`src/rtl/ram_dual_port_sc_if.sv`:
```
// ram_dual_port_sc_if: write/read port bundle for the single-clock dual-port RAM
interface ram_dual_port_sc_if #(
    parameter int DATA_WIDTH = 8,
    parameter int ADDR_WIDTH = 6
);
    logic                      we;
    logic [ADDR_WIDTH-1:0]     write_addr;
    logic [DATA_WIDTH-1:0]     data;
    logic [DATA_WIDTH/8-1:0]   wbe;
    logic                      re;
    logic [ADDR_WIDTH-1:0]     read_addr;
    logic [DATA_WIDTH-1:0]     q;
    logic                      q_valid;
    logic                      init_done;

    modport master (
        output we, write_addr, data, wbe, re, read_addr,
        input  q, q_valid, init_done
    );

    modport slave (
        input  we, write_addr, data, wbe, re, read_addr,
        output q, q_valid, init_done
    );
endinterface

```
`src/rtl/ram_dual_port_sc.sv`:
```
// ram_dual_port_sc: single-clock simple dual-port RAM with byte enables, RDW policy and post-reset clear sweep
module ram_dual_port_sc #(
    parameter int                    DATA_WIDTH = 8,
    parameter int                    ADDR_WIDTH = 6,
    parameter int                    RDW_MODE   = 0,
    parameter int                    OUT_REG    = 1,
    parameter logic [DATA_WIDTH-1:0] INIT_VALUE = '0
) (
    input logic               clk,
    input logic               rst_n,
    ram_dual_port_sc_if.slave bus
);
    localparam int DEPTH = 1 << ADDR_WIDTH;
    localparam int NB    = DATA_WIDTH / 8;

    typedef enum logic {INIT, READY} state_t;

    state_t                  state, state_nx;
    logic [ADDR_WIDTH-1:0]   cnt;
    logic                    ready;
    logic [DATA_WIDTH-1:0]   mem [DEPTH];
    logic [DATA_WIDTH-1:0]   rd_word;
    logic                    rdw_hit;
    logic                    s1_v, s2_v, out_v;
    logic [DATA_WIDTH-1:0]   s1_d, s2_d, out_d;

    // controller state and sweep counter; counter freezes once the sweep is over
    always_ff @(posedge clk or negedge rst_n) begin
        if (!rst_n) begin
            state <= INIT;
            cnt   <= '0;
        end else begin
            state <= state_nx;
            cnt   <= (state == INIT) ? cnt + ADDR_WIDTH'(1) : cnt;
        end
    end

    // leave INIT on the edge that clears the last entry
    always_comb state_nx = (state == INIT && &cnt) ? READY : state;

    // user ports are only honoured after the sweep
    always_comb begin
        ready         = (state == READY);
        bus.init_done = ready;
    end

    // array: sweep writes INIT_VALUE, otherwise byte-masked user writes
    always_ff @(posedge clk) begin
        if (!ready)
            mem[cnt] <= INIT_VALUE;
        else if (bus.we)
            for (int i = 0; i < NB; i++)
                if (bus.wbe[i]) mem[bus.write_addr][8*i +: 8] <= bus.data[8*i +: 8];
    end

    // pre-write word, optionally merged with the colliding write bytes
    always_comb begin
        rdw_hit = bus.we && ready && (bus.write_addr == bus.read_addr);
        rd_word = mem[bus.read_addr];
        for (int i = 0; i < NB; i++)
            if (RDW_MODE != 0 && rdw_hit && bus.wbe[i]) rd_word[8*i +: 8] = bus.data[8*i +: 8];
    end

    // pick the last pipeline stage according to the output-register option
    always_comb begin
        out_v = (OUT_REG != 0) ? s2_v : s1_v;
        out_d = (OUT_REG != 0) ? s2_d : s1_d;
    end

    // read pipeline; q only moves when a read completes
    always_ff @(posedge clk or negedge rst_n) begin
        if (!rst_n) begin
            s1_v        <= 1'b0;
            s1_d        <= '0;
            s2_v        <= 1'b0;
            s2_d        <= '0;
            bus.q       <= '0;
            bus.q_valid <= 1'b0;
        end else begin
            s1_v        <= bus.re && ready;
            if (bus.re && ready) s1_d <= rd_word;
            s2_v        <= s1_v;
            if (s1_v) s2_d <= s1_d;
            bus.q_valid <= out_v;
            if (out_v) bus.q <= out_d;
        end
    end
endmodule

```
`src/flat_wrapper.sv`:
```
// flat-port wrapper written by rule: the top's interface ports become plain ports
module ram_dual_port_sc_flat 
#(
    parameter int                    DATA_WIDTH = 8,
    parameter int                    ADDR_WIDTH = 6,
    parameter int                    RDW_MODE   = 0,
    parameter int                    OUT_REG    = 1,
    parameter logic [DATA_WIDTH-1:0] INIT_VALUE = '0
)
  (clk, rst_n, bus_we, bus_write_addr, bus_data, bus_wbe, bus_re, bus_read_addr, bus_q, bus_q_valid, bus_init_done);
  ram_dual_port_sc_if #(.DATA_WIDTH(DATA_WIDTH), .ADDR_WIDTH(ADDR_WIDTH)) bus_i ();
  input logic clk;
  input logic rst_n;
  input wire logic [$bits(bus_i.we)-1:0] bus_we;
  input wire logic [$bits(bus_i.write_addr)-1:0] bus_write_addr;
  input wire logic [$bits(bus_i.data)-1:0] bus_data;
  input wire logic [$bits(bus_i.wbe)-1:0] bus_wbe;
  input wire logic [$bits(bus_i.re)-1:0] bus_re;
  input wire logic [$bits(bus_i.read_addr)-1:0] bus_read_addr;
  output wire logic [$bits(bus_i.q)-1:0] bus_q;
  output wire logic [$bits(bus_i.q_valid)-1:0] bus_q_valid;
  output wire logic [$bits(bus_i.init_done)-1:0] bus_init_done;
  assign bus_i.we = bus_we;
  assign bus_i.write_addr = bus_write_addr;
  assign bus_i.data = bus_data;
  assign bus_i.wbe = bus_wbe;
  assign bus_i.re = bus_re;
  assign bus_i.read_addr = bus_read_addr;
  assign bus_q = bus_i.q;
  assign bus_q_valid = bus_i.q_valid;
  assign bus_init_done = bus_i.init_done;
  ram_dual_port_sc #(.DATA_WIDTH(DATA_WIDTH), .ADDR_WIDTH(ADDR_WIDTH), .RDW_MODE(RDW_MODE), .OUT_REG(OUT_REG), .INIT_VALUE(INIT_VALUE)) u_core (.clk(clk), .rst_n(rst_n), .bus(bus_i));
endmodule
```
`config.mk`:
```
export PLATFORM = ihp-sg13g2
export DESIGN_NAME = ram_dual_port_sc_flat
export DESIGN_NICKNAME = d
export VERILOG_FILES = /design/src/rtl/ram_dual_port_sc_if.sv /design/src/rtl/ram_dual_port_sc.sv /design/src/flat_wrapper.sv
export SDC_FILE = /design/constraint.sdc
export NUM_CORES = 1
export LEC_CHECK = 0
export ABC_CLOCK_PERIOD_IN_PS = 2000
export BUFFER_PORTS_ARGS = -buffer_cell sg13g2_buf_4
export CORE_ASPECT_RATIO = 0.9
export CORE_MARGIN = 18
export CORE_UTILIZATION = 60
export CTS_CLUSTER_DIAMETER = 100
export CTS_CLUSTER_SIZE = 4
export DETAILED_ROUTE_END_ITERATION = 6
export PLACE_DENSITY_LB_ADDON = 0.2
export SETUP_SLACK_MARGIN = 0.3
export SLEW_MARGIN = 5
export SYNTH_ARGS = -nofsm -noshare
export SYNTH_HDL_FRONTEND = slang
export SYNTH_SLANG_ARGS = --single-unit
```
`constraint.sdc`:
```
create_clock -name clk -period 2 [get_ports clk]
set_input_delay 0.4 -clock clk [delete_from_list [all_inputs] [get_ports clk]]
set_output_delay 0.4 -clock clk [all_outputs]
set_load 0.02 [all_outputs]
```
`ihp-sg13g2_excerpts/config.mk`:
```
# Some lines of ihp-sg13g2/config.mk
# A value set with ?= is a default, which the design's own settings replace.
export DONT_USE_CELLS += \
sg13g2_lgcp_1 \
sg13g2_sighold \
sg13g2_slgcp_1 \
sg13g2_dfrbp_2
export MIN_ROUTING_LAYER    ?= Metal2
export MAX_ROUTING_LAYER    ?= Metal5
```
`ihp-sg13g2_excerpts/tech.lef`:
```
# Some lines of ihp-sg13g2/lef/sg13g2_tech.lef
LAYER Metal2
  TYPE ROUTING ;
  DIRECTION VERTICAL ;
  PITCH 0.48 ;
  WIDTH 0.20 ;
END Metal2
LAYER Metal3
  TYPE ROUTING ;
  DIRECTION HORIZONTAL ;
  PITCH 0.42 ;
  WIDTH 0.20 ;
END Metal3
LAYER Metal4
  TYPE ROUTING ;
  DIRECTION VERTICAL ;
  PITCH 0.48 ;
  WIDTH 0.20 ;
END Metal4
LAYER Metal5
  TYPE ROUTING ;
  DIRECTION HORIZONTAL ;
  PITCH 0.42 ;
  WIDTH 0.20 ;
END Metal5
# Some lines of ihp-sg13g2/lef/sg13g2_stdcell.lef
SITE CoreSite
  CLASS CORE ;
  SIZE 0.48 BY 3.78 ;
END CoreSite
```
`ihp-sg13g2_excerpts/setRC.tcl`:
```
# Some lines of ihp-sg13g2/setRC.tcl
# Resistance in kohm and capacitance in pF, per um of wire. Final timing uses extracted values instead.
set_layer_rc -layer Metal2 -resistance 2.53519E-03 -capacitance 1.69121E-04
set_layer_rc -layer Metal3 -resistance 1.54329E-03 -capacitance 1.82832E-04
set_layer_rc -layer Metal4 -resistance 6.31424E-04 -capacitance 1.66454E-04
set_layer_rc -layer Metal5 -resistance 6.84051E-04 -capacitance 8.57431E-05
set_wire_rc -signal -resistance 2.07259E-03 -capacitance 1.73072E-04
set_wire_rc -clock -resistance 2.48603E-03 -capacitance 1.44812E-04
```
`ihp-sg13g2_excerpts/cells.lib`:
```
/* Parts of the Liberty data used for synthesis and timing (excerpt, values as in the source).
   Cells: for some kinds of gate, the type with the most total area after synthesis of the first
   run. Some cells of the worst setup path after synthesis of the first run are included. Some of
   that path's arcs have their delay table, with only the index points near the path's slews and
   loads. Where several tables fit an arc's edges, the slowest sets its delay; tables that set no
   delay on this path are left out. The other tables are samples, cut to their first index points.
   Everything else is left out. */
/* ihp-sg13g2/lib/sg13g2_stdcell_typ_1p20V_25C.lib */
library (sg13g2_stdcell_typ_1p20V_25C) {
  delay_model : table_lookup;
  capacitive_load_unit (1,pf);
  leakage_power_unit : "1pW";
  time_unit : "1ns";
  voltage_unit : "1V";
  nom_temperature : 25;
  nom_voltage : 1.2;
  operating_conditions (sg13g2_stdcell_typ_1p20V_25C) {
    process : 1;
    temperature : 25;
    voltage : 1.2;
  }
  power_lut_template (POWER_7x7ds1) {
    variable_1 : input_transition_time;
    variable_2 : total_output_net_capacitance;
  }
  lu_table_template (TIMING_DELAY_7x7ds1) {
    variable_1 : input_net_transition;
    variable_2 : total_output_net_capacitance;
  }
  power_lut_template (passive_POWER_7x1ds1) {
    variable_1 : input_transition_time;
  }
  cell (sg13g2_a22oi_1) {
    area : 10.8486;
    pin (Y) {
      direction : "output";
      function : "!((A1*A2)+(B1*B2))";
      max_capacitance : 0.3;
      timing () {
        related_pin : "B1";
        timing_sense : negative_unate;
        timing_type : combinational;
        when : "(A1 * !A2)";
        cell_rise (TIMING_DELAY_7x7ds1) {
          index_1 ("0.0186, 0.0966");
          index_2 ("0.001, 0.0234");
          values ( \
            "0.0570122, 0.189285", \
            "0.0875936, 0.225227" \
          );
        }
      }
    }
    pin (A1) {
      direction : "input";
      capacitance : 0.00310361;
      rise_capacitance : 0.00308057;
      fall_capacitance : 0.00312665;
    }
    pin (A2) {
      direction : "input";
      capacitance : 0.00309569;
      rise_capacitance : 0.00314706;
      fall_capacitance : 0.00304433;
    }
    pin (B1) {
      direction : "input";
      capacitance : 0.00303787;
      rise_capacitance : 0.00317505;
      fall_capacitance : 0.0029007;
    }
    pin (B2) {
      direction : "input";
      capacitance : 0.00301539;
      rise_capacitance : 0.00307879;
      fall_capacitance : 0.002952;
    }
  }
  cell (sg13g2_buf_4) {
    area : 14.5152;
    cell_leakage_power : 337.354;
    pin (X) {
      direction : "output";
      function : "A";
      max_capacitance : 1.2;
      timing () {
        related_pin : "A";
        timing_sense : positive_unate;
        timing_type : combinational;
        cell_rise (TIMING_DELAY_7x7ds1) {
          index_1 ("0.0186, 0.0966");
          index_2 ("0.001, 0.0936, 0.156");
          values ( \
            "0.0708627, 0.146472, 0.190494", \
            "0.112562, 0.189354, 0.233147" \
          );
        }
      }
    }
    pin (A) {
      direction : "input";
      capacitance : 0.00370215;
      rise_capacitance : 0.0038592;
      fall_capacitance : 0.00354511;
    }
  }
  cell (sg13g2_buf_8) {
    area : 23.5872;
    pin (X) {
      direction : "output";
      function : "A";
      max_capacitance : 2.4;
      timing () {
        related_pin : "A";
        timing_sense : positive_unate;
        timing_type : combinational;
        cell_rise (TIMING_DELAY_7x7ds1) {
          index_1 ("0.0186, 0.0966");
          index_2 ("0.001, 0.1872, 0.312");
          values ( \
            "0.0558704, 0.128711, 0.172578", \
            "0.0936785, 0.167695, 0.211413" \
          );
        }
      }
    }
    pin (A) {
      direction : "input";
      capacitance : 0.00856578;
      rise_capacitance : 0.00870885;
      fall_capacitance : 0.00842272;
    }
  }
  cell (sg13g2_dfrbpq_1) {
    area : 48.9888;
    cell_leakage_power : 510.516;
    pin (Q) {
      direction : "output";
      function : "IQ";
      max_capacitance : 0.3;
    }
    pin (CLK) {
      direction : "input";
      capacitance : 0.00276968;
      rise_capacitance : 0.00296935;
      fall_capacitance : 0.00253673;
      internal_power () {
        rise_power (passive_POWER_7x1ds1) {
          index_1 ("0.0186, 0.0966, 0.174");
          values ( \
            "0.0110468, 0.0106605, 0.0106869" \
          );
        }
      }
    }
    pin (D) {
      direction : "input";
      capacitance : 0.00141962;
      rise_capacitance : 0.00140953;
      fall_capacitance : 0.00142972;
    }
    pin (RESET_B) {
      direction : "input";
      capacitance : 0.00508666;
      rise_capacitance : 0.00509659;
      fall_capacitance : 0.00507838;
    }
    ff (IQ,IQN) {
      clear : "RESET_B'";
      clocked_on : "CLK";
      next_state : "D";
    }
  }
  cell (sg13g2_mux2_1) {
    area : 18.144;
    cell_leakage_power : 246.339;
    pin (X) {
      direction : "output";
      function : "(!S*A0)+(S*A1)";
      max_capacitance : 0.3;
      internal_power () {
        related_pin : "S";
        rise_power (POWER_7x7ds1) {
          index_1 ("0.0186, 0.0966, 0.174");
          index_2 ("0.001, 0.0234");
          values ( \
            "0.00907677, 0.00945737", \
            "0.00898543, 0.00934673", \
            "0.00895423, 0.00924473" \
          );
        }
      }
    }
    pin (A0) {
      direction : "input";
      capacitance : 0.00278055;
      rise_capacitance : 0.00282301;
      fall_capacitance : 0.00273808;
    }
    pin (A1) {
      direction : "input";
      capacitance : 0.00288461;
      rise_capacitance : 0.0029269;
      fall_capacitance : 0.00284232;
    }
    pin (S) {
      direction : "input";
      capacitance : 0.00505031;
      rise_capacitance : 0.00509659;
      fall_capacitance : 0.00500403;
    }
  }
  cell (sg13g2_mux4_1) {
    area : 38.1024;
    pin (X) {
      direction : "output";
      function : "(A0*(!S0*!S1))+(A1*(S0*!S1))+(A2*(!S0*S1))+(A3*(S0*S1))";
      max_capacitance : 0.3;
      timing () {
        related_pin : "A3";
        timing_sense : positive_unate;
        timing_type : combinational;
        cell_fall (TIMING_DELAY_7x7ds1) {
          index_1 ("0.0186, 0.0966, 0.174");
          index_2 ("0.001, 0.0234");
          values ( \
            "0.171646, 0.252591", \
            "0.202228, 0.283032", \
            "0.227146, 0.308496" \
          );
        }
      }
      timing () {
        related_pin : "S0";
        timing_sense : negative_unate;
        timing_type : combinational;
        when : "(A2 * !A3 * S1)";
        cell_fall (TIMING_DELAY_7x7ds1) {
          index_1 ("0.0186, 0.0966, 0.174");
          index_2 ("0.001, 0.0234");
          values ( \
            "0.194835, 0.275779", \
            "0.234428, 0.315231", \
            "0.259685, 0.3404" \
          );
        }
      }
    }
    pin (A0) {
      direction : "input";
      capacitance : 0.0027824;
      rise_capacitance : 0.00282588;
      fall_capacitance : 0.00273892;
    }
    pin (A1) {
      direction : "input";
      capacitance : 0.00275974;
      rise_capacitance : 0.00280055;
      fall_capacitance : 0.00271894;
    }
    pin (A2) {
      direction : "input";
      capacitance : 0.00278105;
      rise_capacitance : 0.0028228;
      fall_capacitance : 0.0027393;
    }
    pin (A3) {
      direction : "input";
      capacitance : 0.00284281;
      rise_capacitance : 0.00288339;
      fall_capacitance : 0.00280222;
    }
    pin (S0) {
      direction : "input";
      capacitance : 0.00824878;
      rise_capacitance : 0.00983066;
      fall_capacitance : 0.0066669;
    }
    pin (S1) {
      direction : "input";
      capacitance : 0.00501805;
      rise_capacitance : 0.0050733;
      fall_capacitance : 0.0049628;
    }
  }
  cell (sg13g2_nand2_1) {
    area : 7.2576;
    cell_leakage_power : 81.2456;
    pin (Y) {
      direction : "output";
      function : "!(A*B)";
      max_capacitance : 0.3;
    }
    pin (A) {
      direction : "input";
      capacitance : 0.00288593;
      rise_capacitance : 0.00292764;
      fall_capacitance : 0.00284422;
    }
    pin (B) {
      direction : "input";
      capacitance : 0.00297812;
      rise_capacitance : 0.00309603;
      fall_capacitance : 0.0028602;
    }
  }
  cell (sg13g2_nand3_1) {
    area : 9.072;
    pin (Y) {
      direction : "output";
      function : "!(A*B*C)";
      max_capacitance : 0.3;
      timing () {
        related_pin : "C";
        timing_sense : negative_unate;
        timing_type : combinational;
        cell_fall (TIMING_DELAY_7x7ds1) {
          index_1 ("0.0186, 0.0966, 0.174");
          index_2 ("0.001, 0.0234");
          values ( \
            "0.0571511, 0.192513", \
            "0.0828929, 0.223763", \
            "0.099889, 0.250183" \
          );
        }
      }
    }
    pin (A) {
      direction : "input";
      capacitance : 0.00287977;
      rise_capacitance : 0.00291574;
      fall_capacitance : 0.0028438;
    }
    pin (B) {
      direction : "input";
      capacitance : 0.00300949;
      rise_capacitance : 0.00311491;
      fall_capacitance : 0.00290407;
    }
    pin (C) {
      direction : "input";
      capacitance : 0.00297917;
      rise_capacitance : 0.00310025;
      fall_capacitance : 0.00285809;
    }
  }
}
```
=== Use of the excerpt's cells after synthesis of the first run ===
{| class="wikitable"
|+ Instances and area
! cell type !! number !! area (um^2)
|-
| dfrbpq_1 || 546 || 26747.9
|-
| mux2_1 || 545 || 9888.5
|-
| mux4_1 || 142 || 5410.5
|-
| buf_4 || 65 || 943.5
|-
| buf_8 || 37 || 872.7
|-
| nand2_1 || 60 || 435.5
|-
| nand3_1 || 15 || 136.1
|-
| a22oi_1 || 9 || 97.6
|-
| types not in the excerpt (30) || 280 || 2591.0
|-
| total || 1699 || 47123.3
|}

=== Cell delays on the worst setup path before layout of the first run ===
No wires, ideal clock.

* Kind: in2reg
* Input arrival: 0.4000 ns

{| class="wikitable"
|+ Arcs
! cell type !! pins !! edges !! input transition (ns) !! fanout !! output load (pF) !! cell delay (ns) !! output arrival (ns)
|-
| buf_4 || A->X || rise->rise || 0.0000 || 9 || 0.0720 || 0.1187 || 0.5187
|-
| buf_8 || A->X || rise->rise || 0.0862 || 10 || 0.0923 || 0.1249 || 0.6436
|-
| buf_4 || A->X || rise->rise || 0.0605 || 10 || 0.0983 || 0.1728 || 0.8164
|-
| mux4_1 || S0->X || rise->fall || 0.1119 || 1 || 0.0028 || 0.2459 || 1.0624
|-
| mux4_1 || A3->X || fall->fall || 0.0384 || 1 || 0.0029 || 0.1863 || 1.2486
|-
| a22oi_1 || B1->Y || fall->rise || 0.0425 || 1 || 0.0031 || 0.0789 || 1.3276
|-
| nand3_1 || C->Y || rise->fall || 0.0696 || 1 || 0.0014 || 0.0766 || 1.4042
|}

* Data arrival time: 1.4042 ns
* Required time: 1.8702 ns
* Slack: 0.4660 ns

==> flow_metrics.env, run 1 <==
export IMPL_dieWidth_um=331
export IMPL_dr_pass1_iters=5
export IMPL_crit_family="simple AND/OR/NAND/NOR gates"
export IMPL_grt_ovfl_total=0
export IMPL_first_global_vias=16900
export IMPL_yosysUniqueCellTypes=38
export IMPL_slew_headroom=0.869
export IMPL_p_leak_uw=1.69
export IMPL_io_buffers=34
export IMPL_root_buffer="buf_16"
export IMPL_dr_wl_metal3_um=43800
export IMPL_min_period_over_period=0.825
export IMPL_end_kind="flop"
export IMPL_num_fill_cells=2568
export IMPL_worstPathRequired_ps=2260
export IMPL_vdd_drop_max_uv=5820
export IMPL_vias=15600
export IMPL_maxCapViolations=0
export IMPL_placed_cells=2305
export IMPL_tap_cells=0
export IMPL_synth_top_area_frac=0.568
export IMPL_hold_viol_final=0
export IMPL_max_stage_delay_ps=210
export IMPL_synth_seq_cells=546
export IMPL_antenna_found_initial=0
export IMPL_fin_tns_setup_ps=0
export IMPL_netlist_area_mm2=0.0471
export IMPL_final_nets=2538
export IMPL_cts_clk_slew_worst_paths_ps=20
export IMPL_seq_area_frac_synth=0.568
export IMPL_utilization=0.776
export IMPL_critPathBufInv=4
export IMPL_fin_crit_ps=1650
export IMPL_fin_worst_skew_ps=14.1
export IMPL_reg2reg_slack_ps=350
export IMPL_grt_usage=0.121
export IMPL_reg2reg_depth=10
export IMPL_area_delta_synth_final_pct=28.4
export IMPL_die_h_um=302
export IMPL_drv_fanout=1
export IMPL_wirelength_um=93400
export IMPL_drc=0
export IMPL_timing_hold_ws_ps=228
export IMPL_status="complete, but fails checks"
export IMPL_io_pins=35
export IMPL_core_area_mm2=0.0780
export IMPL_slowest_stage="dfrbpq_1"
export IMPL_r2r_start="u_core.bus.init_done"
export IMPL_syn_avg_cell_area_um2=27.7
export IMPL_dp_hpwl_um=65200
export IMPL_fmax_mhz=606
export IMPL_path_common_cell="buf_2"
export IMPL_cp_cell_sequence="and3_2, buf_8, buf_1, nor3_1, or2_1, and2_1, buf_2, nand2_1, buf_2, mux2_1"
export IMPL_rr_endpoint="u_core.mem[1][3]"
export IMPL_cellPowerDensity_mw_per_mm2=570
export IMPL_hold_path_class="input port to async pin"
export IMPL_cts_tree="built"
export IMPL_violations="max-fanout violations"
export IMPL_wl_metal4_um=2640
export IMPL_rows=70
export IMPL_crit_fanout=8
export IMPL_grt_max_degree=17
export IMPL_h_tree_depth=5
export IMPL_arrival_ps=1910
export IMPL_die_area_mm2=0.100
export IMPL_initial_core_util=0.604
export IMPL_rsz0062_at_grt="no"
export IMPL_top_layer="Metal5"
export IMPL_clockBufferDepth=4
export IMPL_yosys_warnings=1
export IMPL_diodes=0
export IMPL_postCtsHoldBufs=0
export IMPL_first_iter_violations=755
export IMPL_routedLengthmetal2_um=46900
export IMPL_wl_per_cell_um=37.0
export IMPL_clock_sinks=546
export IMPL_drive_gt1_frac=0.161
export IMPL_gp_congestion=0.489
export IMPL_tightest_slew_ps=330
export IMPL_setup_viol=0
export IMPL_numCtsBuffers=186
export IMPL_clkLatencyLatePin_ps=390
export IMPL_ant_nets=0
export IMPL_path_class="flop to flop"
export IMPL_synth_area_leader_cell="dfrbpq_1"
export IMPL_final_cells=2521
export IMPL_synthTopCellsByArea="dfrbpq_1 57%, mux2_1 21%, mux4_1 11%, buf_4 2.0%, buf_8 1.9%"
export IMPL_critPathLaunchType="flop"
export IMPL_finalMaxSlewViolations=0
export IMPL_vias_per_cell=6.21
export IMPL_grt_pass1_wl_um=137000
export IMPL_synthCells=1699
## per-stage QoR
| step | power (uW) | setup slack [ps] | area [um^2] |
|---|---|---|---|
| finish | 34500 | 349 | 60500 |
| detailed placement | 15600 | 22.9 | 51300 |
| CTS | 34400 | 305 | 60300 |
| global placement | 15600 | 49.0 | 51300 |
| floorplan | 15400 | 466 | 50800 |
| global route | 35000 | 274 | 60500 |
## layer usage
metal	GRT usage	up-vias
Metal5	0	-
Metal4	0.00311	5
Metal3	0.206	332
Metal1	-	7916
Metal2	0.285	7391
## sequential cells by signal, indices dropped and copies added, names as in the netlist
name	cells
u_core.mem	512
u_core.out_d	8
u_core.cnt	6
u_core.bus.init_done	1
u_core.bus.q_valid	1
u_core.bus.q	8
u_core.s1_d	8
u_core.s1_v	1
u_core.out_v	1
## cell usage in the layout, fill, tap and decap left out, drive strengths merged, types with 4 or more instances in the layout
master  instances
dfrbpq        546
mux2          545
tiehi         512
buf           505
mux4          142
nand2          68
and2           36
nor3           27
nor2           25
o21ai          15
nand3          15
nor2b          15
a21oi          13
nand2b         10
a22oi           9
inv             8
nand4           6
or2             4
nor4            4
## cells by family after synthesis
kind of cell           Yosys count  share of synthesized area
XOR/XNOR                         6                    0.00185
other                            1                   0.000154
buffers and inverters          202                     0.0564
multiplexers                   687                      0.325
flip-flops                     546                      0.568
AO/OA/AOI/OAI                   42                    0.00904
AND/OR/NAND/NOR                215                     0.0403
## how the worst max path moves through the flow
stage	cells after the start	end	slack, ps	start
2_1_floorplan	7	u_core.s1_d[3]	470	bus_read_addr[2]
3_3_place_gp	8	u_core.mem[36][7]	50	bus_wbe
3_5_place_dp	8	u_core.mem[18][3]	20	bus_wbe
4_1_cts	7	u_core.mem[33][1]	300	u_core.bus.init_done
5_1_grt	9	u_core.mem[16][5]	270	u_core.bus.init_done
6_report	10	u_core.mem[1][3]	350	u_core.bus.init_done
## power breakdown
group	switching, uW	internal (uW)
clock	4840	14100
combinational	322	369
sequential	0	14800
total	5160	29300
## Yosys cell counts, drive strengths merged
cell type	number
dfrbpq	546
mux2	545
buf	195
mux4	142
nand2	68
and2	36
nor3	27
nor2	25
nand3	15
nor2b	15
o21ai	15
a21oi	13
nand2b	10
a22oi	9
inv	7
nand4	6
nor4	4
or2	4
a21o	3
nand3b	3
xnor2	3
xor2	3
a221oi	2
and3	2
tiehi	1
## repair_timing
action	in CTS	in global routing
setup buffers	9	11
endpoints found under the setup margin	125	382
pin swaps	4	6
gates resized for setup	8	15
## final cells by class
cell class                      instances  area, um^2  area share
Tie cell                              512        3720      0.0614
Sequential cell                       546       26700       0.442
Timing Repair Buffer                  310        3390      0.0561
Inverter                                7        41.7    0.000690
Clock buffer                          195        8850       0.146
Clock inverter                          1        7.26    0.000120
Multi-Input combinational cell        950       17800       0.293
Power figures use the tool's default switching activity.
==> run 2: changes to the inputs <==
- ABC_CLOCK_PERIOD_IN_PS: 2000 -> 1700
- clock period: 2 -> 1.7 ns (I/O delays scaled with it)
==> flow_metrics.env, run 2 (synthesized netlist as in run 1, its figures left out) <==
export IMPL_status="complete, but fails checks"
export IMPL_violations="max-fanout violations"
export IMPL_clock_sinks=546
export IMPL_cts_clk_slew_worst_paths_ps=20
export IMPL_use_metal2=0.297
export IMPL_grt_pass1_wl_um=140000
export IMPL_p_leak_uw=1.64
export IMPL_grt_max_degree=17
export IMPL_drive_gt1_frac=0.197
export IMPL_regMostFlops="u_core.mem"
export IMPL_path_class="flop to flop"
export IMPL_largest_reg_flops=512
export IMPL_wl_per_cell_um=36.9
export IMPL_worst_slack_ps=225
export IMPL_reg2reg_depth=9
export IMPL_mostFrequentLayoutCells="545 x mux2_1, 545 x dfrbpq_1, 512 x tiehi"
export IMPL_arrival_ps=1740
export IMPL_tap_cells=0
export IMPL_vias_per_cell=6.20
export IMPL_fmax_mhz=678
export IMPL_pre_cts_ws_ps=-63.5
export IMPL_final_nets=2600
export IMPL_diodes=0
export IMPL_clkLatencyLatePin_ps=390
export IMPL_setup_viol=0
export IMPL_timing_hold_ws_ps=164
export IMPL_crit_fanout=7
export IMPL_wirelength_um=95500
export IMPL_core_area_mm2=0.0780
export IMPL_dpl_instance_area_mm2=0.0527
export IMPL_area_delta_synth_final_pct=32.9
export IMPL_vdd_drop_max_uv=18200
export IMPL_hold_path_class="input port to async pin"
export IMPL_rsz0062_at_grt="yes"
export IMPL_power_uw=40600
export IMPL_drv_fanout=1
export IMPL_endpoint="u_core.s1_d[1]"
export IMPL_h_tree_depth=5
export IMPL_fin_worst_skew_ps=12.5
export IMPL_clockBufferDepth=4
export IMPL_io_buffers=34
export IMPL_dp_hpwl_um=64900
export IMPL_antenna_found_initial=0
export IMPL_reg2reg_slack_ps=230
export IMPL_final_cell_area_mm2=0.0626
export IMPL_grt_ovfl_total=0
export IMPL_grt_busiest_layer="Metal2"
export IMPL_fin_tns_setup_ps=0
export IMPL_vias=16000
export IMPL_io_pins=35
export IMPL_slew_headroom=0.872
export IMPL_maxCapViolations=0
export IMPL_cellPowerDensity_mw_per_mm2=649
export IMPL_end_kind="flop"
export IMPL_postCtsHoldBufs=0
export IMPL_tightest_slew_ps=322
export IMPL_fin_crit_ps=1470
export IMPL_grt_usage=0.123
export IMPL_critPathLaunchType="flop"
export IMPL_cts_tree="built"
export IMPL_rows=70
export IMPL_crit_start="u_core.bus.init_done"
export IMPL_initial_core_util=0.604
export IMPL_hold_viol_final=0
export IMPL_drc=0
export IMPL_dieWidth_um=331
export IMPL_gp_congestion=0.491
export IMPL_ant_nets=0
export IMPL_worstPathRequired_ps=1960
export IMPL_die_h_um=302
export IMPL_rr_endpoint="u_core.s1_d[1]"
export IMPL_first_global_vias=17400
export IMPL_grt_util_metal4=0.00169
export IMPL_numCtsBuffers=186
export IMPL_r2r_start="u_core.bus.init_done"
export IMPL_first_iter_violations=819
export IMPL_min_period_over_period=0.867
export IMPL_die_area_mm2=0.100
export IMPL_finalMaxSlewViolations=0
export IMPL_root_buffer="buf_16"
export IMPL_metal3_usage=0.204
export IMPL_dr_pass1_iters=5
-- run 2: layer usage --
layer / part of all wire / wire (um) / up-vias
Metal1: - / - / 8031
Metal2: 0.52 / 49700 / 7719
Metal3: 0.46 / 44000 / 291
Metal4: 0.019 / 1800 / 2
Metal5: 0.000031 / 3 / -
-- run 2: critical path: stages, from the launching register on --
cell      delay, ps
dfrbpq_2        190
buf_1           170
nand2_1         210
inv_2            60
nand2_1          70
a21oi_1         190
buf_2           130
o21ai_1         110
nor3_1          150
nor3_1           60
-- run 2: layout make-up --
cell class              instances  area [um^2]
clock inverters                 1         7.26
fillers                      2358        15400
repair buffers                372         5400
inverters                       7         41.7
clock buffers                 198         8870
multi-input cells             950        17800
flip-flops and latches        546        26700
tie cells                     512         3720
-- run 2: timing repair --
| action | CTS | global route |
|---|---|---|
| endpoints found under the setup margin | 484 | 512 |
| gates resized for setup | 46 | 41 |
| pin swaps | 17 | 10 |
| setup buffers | 29 | 24 |
-- run 2: worst min path at each step --
stage	startpoint	endpoint	slack, ps	depth (start not counted)
finish	rst_n	u_core.s1_v	160	1
global placement	u_core.cnt[0]	u_core.cnt[0]	280	1
global route	rst_n	u_core.bus.q[6]	100	1
floorplan	u_core.out_v	u_core.bus.q_valid	190	0
detailed placement	u_core.cnt[0]	u_core.cnt[0]	300	1
CTS	rst_n	u_core.bus.q[6]	110	1
-- run 2: where the power goes --
group / internal (uW) / switching [uW]
Clock: 16600 / 5710
Combinational: 453 / 387
Sequential: 17400 / 0
Total: 34500 / 6100
-- run 2: metrics by stage --
step                       util  instances
after CTS                 0.797       2562
after floorplan               -       2210
final                     0.803       2586
after global routing      0.803       2586
after global placement    0.675       2334
after detailed placement  0.675       2334
==> run 3: changes to the inputs <==
- ABC_CLOCK_PERIOD_IN_PS: 1700 -> 1200
- CORE_UTILIZATION: 60 -> 56
- MAX_ROUTING_LAYER: unset -> Metal4
- clock period: 1.7 -> 1.2 ns (I/O delays scaled with it)
==> flow_metrics.env, run 3 (synthesized netlist as in run 1, its figures left out) <==
export IMPL_status="complete, but fails checks"
export IMPL_violations="max-fanout violations, negative setup slack"
export IMPL_crit_fanout=7
export IMPL_arrival_ps=1770
export IMPL_max_stage_delay_ps=190
export IMPL_vias_per_cell=6.34
export IMPL_tightest_slew_ps=306
export IMPL_first_global_vias=17900
export IMPL_p_leak_uw=1.87
export IMPL_area_delta_synth_final_pct=38.6
export IMPL_final_cells=2658
export IMPL_fin_worst_skew_ps=12.1
export IMPL_regMostFlops="u_core.mem"
export IMPL_clockBufferDepth=4
export IMPL_fmax_mhz=660
export IMPL_finalMaxSlewViolations=0
export IMPL_initial_core_util=0.567
export IMPL_setup_viol=518
export IMPL_layout_commonest_cell="mux2_1"
export IMPL_dp_hpwl_um=68200
export IMPL_ant_nets=0
export IMPL_final_nets=2672
export IMPL_dr_pass1_iters=5
export IMPL_largest_reg_flops=512
export IMPL_slew_headroom=0.878
export IMPL_cts_clk_slew_worst_paths_ps=20
export IMPL_gp_congestion=0.599
export IMPL_clkLatencyLatePin_ps=390
export IMPL_slowest_stage="dfrbpq_2"
export IMPL_dr_wl_metal3_um=42400
export IMPL_first_iter_violations=1168
export IMPL_hold_viol_final=0
export IMPL_path_common_cell="buf_8"
export IMPL_rsz0062_at_grt="yes"
export IMPL_root_buffer="buf_16"
export IMPL_wl_per_cell_um=39.2
export IMPL_cts_tree="built"
export IMPL_die_area_mm2=0.106
export IMPL_worstPathRequired_ps=1460
export IMPL_rows=72
export IMPL_end_kind="flop"
export IMPL_pre_cts_ws_ps=-717
export IMPL_routedLengthmetal2_um=57200
export IMPL_drive_gt1_frac=0.249
export IMPL_worst_slack_ps=-314
export IMPL_maxCapViolations=0
export IMPL_vias=16900
export IMPL_core_area_mm2=0.0831
export IMPL_io_pins=35
export IMPL_hold_path_class="input port to async pin"
export IMPL_drv_fanout=1
export IMPL_path_class="flop to flop"
export IMPL_grt_ovfl_total=0
export IMPL_grt_max_degree=17
export IMPL_vdd_drop_max_uv=23700
export IMPL_die_h_um=311
export IMPL_grt_usage=0.170
export IMPL_clock_sinks=546
export IMPL_drc=0
export IMPL_mostFrequentLayoutCells="544 x mux2_1, 528 x dfrbpq_1, 512 x tiehi"
export IMPL_postCtsHoldBufs=0
export IMPL_tap_cells=0
export IMPL_wirelength_um=104000
export IMPL_antenna_found_initial=0
export IMPL_wl_metal4_um=4470
export IMPL_placed_cells=2374
export IMPL_numCtsBuffers=186
export IMPL_fin_crit_ps=1510
export IMPL_h_tree_depth=5
export IMPL_io_buffers=34
export IMPL_dieWidth_um=342
export IMPL_fin_tns_setup_ps=-119010
export IMPL_critPathLaunchType="flop"
export IMPL_diodes=0
export IMPL_cellPowerDensity_mw_per_mm2=883
export IMPL_grt_pass1_wl_um=149000
export IMPL_cp_cell_sequence="nand3_1, buf_4, buf_8, buf_1, a21oi_2, buf_1, nor2_2, buf_8, nand2_2, buf_8, mux2_1"
export IMPL_min_period_over_period=1.26
==> run 3: cell types whose count changed in the layout (fill, tap and decap cells not counted), moves of 9 or more <==
cell | before | now
buf_1 | 131 | 116
nor3_1 | 26 | 17
dfrbpq_1 | 545 | 528
nand2_1 | 40 | 18
buf_4 | 74 | 52
buf_8 | 120 | 209
nor3_2 | 1 | 10
buf_16 | 198 | 213
nand2_2 | 28 | 50
dfrbpq_2 | 1 | 18
==> run 3: power by group <==
part | internal (uW) | switching (uW)
clock network | 23600 | 8090
registers | 24700 | 0
logic | 721 | 580
==> run 3: final cells by class <==
class	instances	area (um^2)
Sequential cell	546	26800
Multi-Input combinational cell	950	18100
Fill cell	2547	17800
Clock buffer	198	8870
Timing Repair Buffer	444	7790
Tie cell	512	3720
Inverter	7	54.4
Clock inverter	1	7.26
==> run 3: critical path, delay by kind of cell (launching register included) <==
family                 cells  cell delay, ps
multiplexers               1             140
AO/OA/AOI/OAI              1             110
buffers and inverters      6             640
flip-flops                 1             190
AND/OR/NAND/NOR            3             300
==> run 3: timing repair <==
item                                    CTS  global route
setup buffers                            63            22
pin swaps                                43            36
gates resized for setup                 132            59
endpoints found under the setup margin  531           534
endpoints found under the hold margin     0             0
==> run 3: path summary, 6_finish.rpt <==
path,startpoint,slack [ps],to,cells past startpoint
worst min-delay path,rst_n,60,u_core.bus.q[6],1
worst min register to register,u_core.out_v,270,u_core.bus.q_valid,0
worst max-delay path,u_core.bus.init_done,-310,u_core.mem[30][4],11
max in group asynchronous,rst_n,770,u_core.s1_d[2],2
worst max register to register,u_core.bus.init_done,-310,u_core.mem[30][4],11
min in group clk,bus_re,180,u_core.s1_v,5
==> run 3: layer usage <==
metal / GRT usage / part of all wire
Metal5: - / 0
Metal3: 0.187 / 0.41
Metal2: 0.311 / 0.55
Metal4: 0.00721 / 0.043
==> run 3: metrics by stage <==
| stage | power (uW) | hold WS, ps | utilization | cell area [um^2] |
|---|---|---|---|---|
| 2_1_floorplan | 25800 | 191 | - | 51900 |
| 3_3_place_gp | 26000 | 258 | 0.650 | 54000 |
| 3_5_place_dp | 26100 | 263 | 0.651 | 54100 |
| 4_1_cts | 57500 | 24.2 | 0.778 | 64600 |
| 5_1_grt | 58600 | 16.7 | 0.786 | 65300 |
| 6_report | 57600 | 59.7 | 0.786 | 65300 |
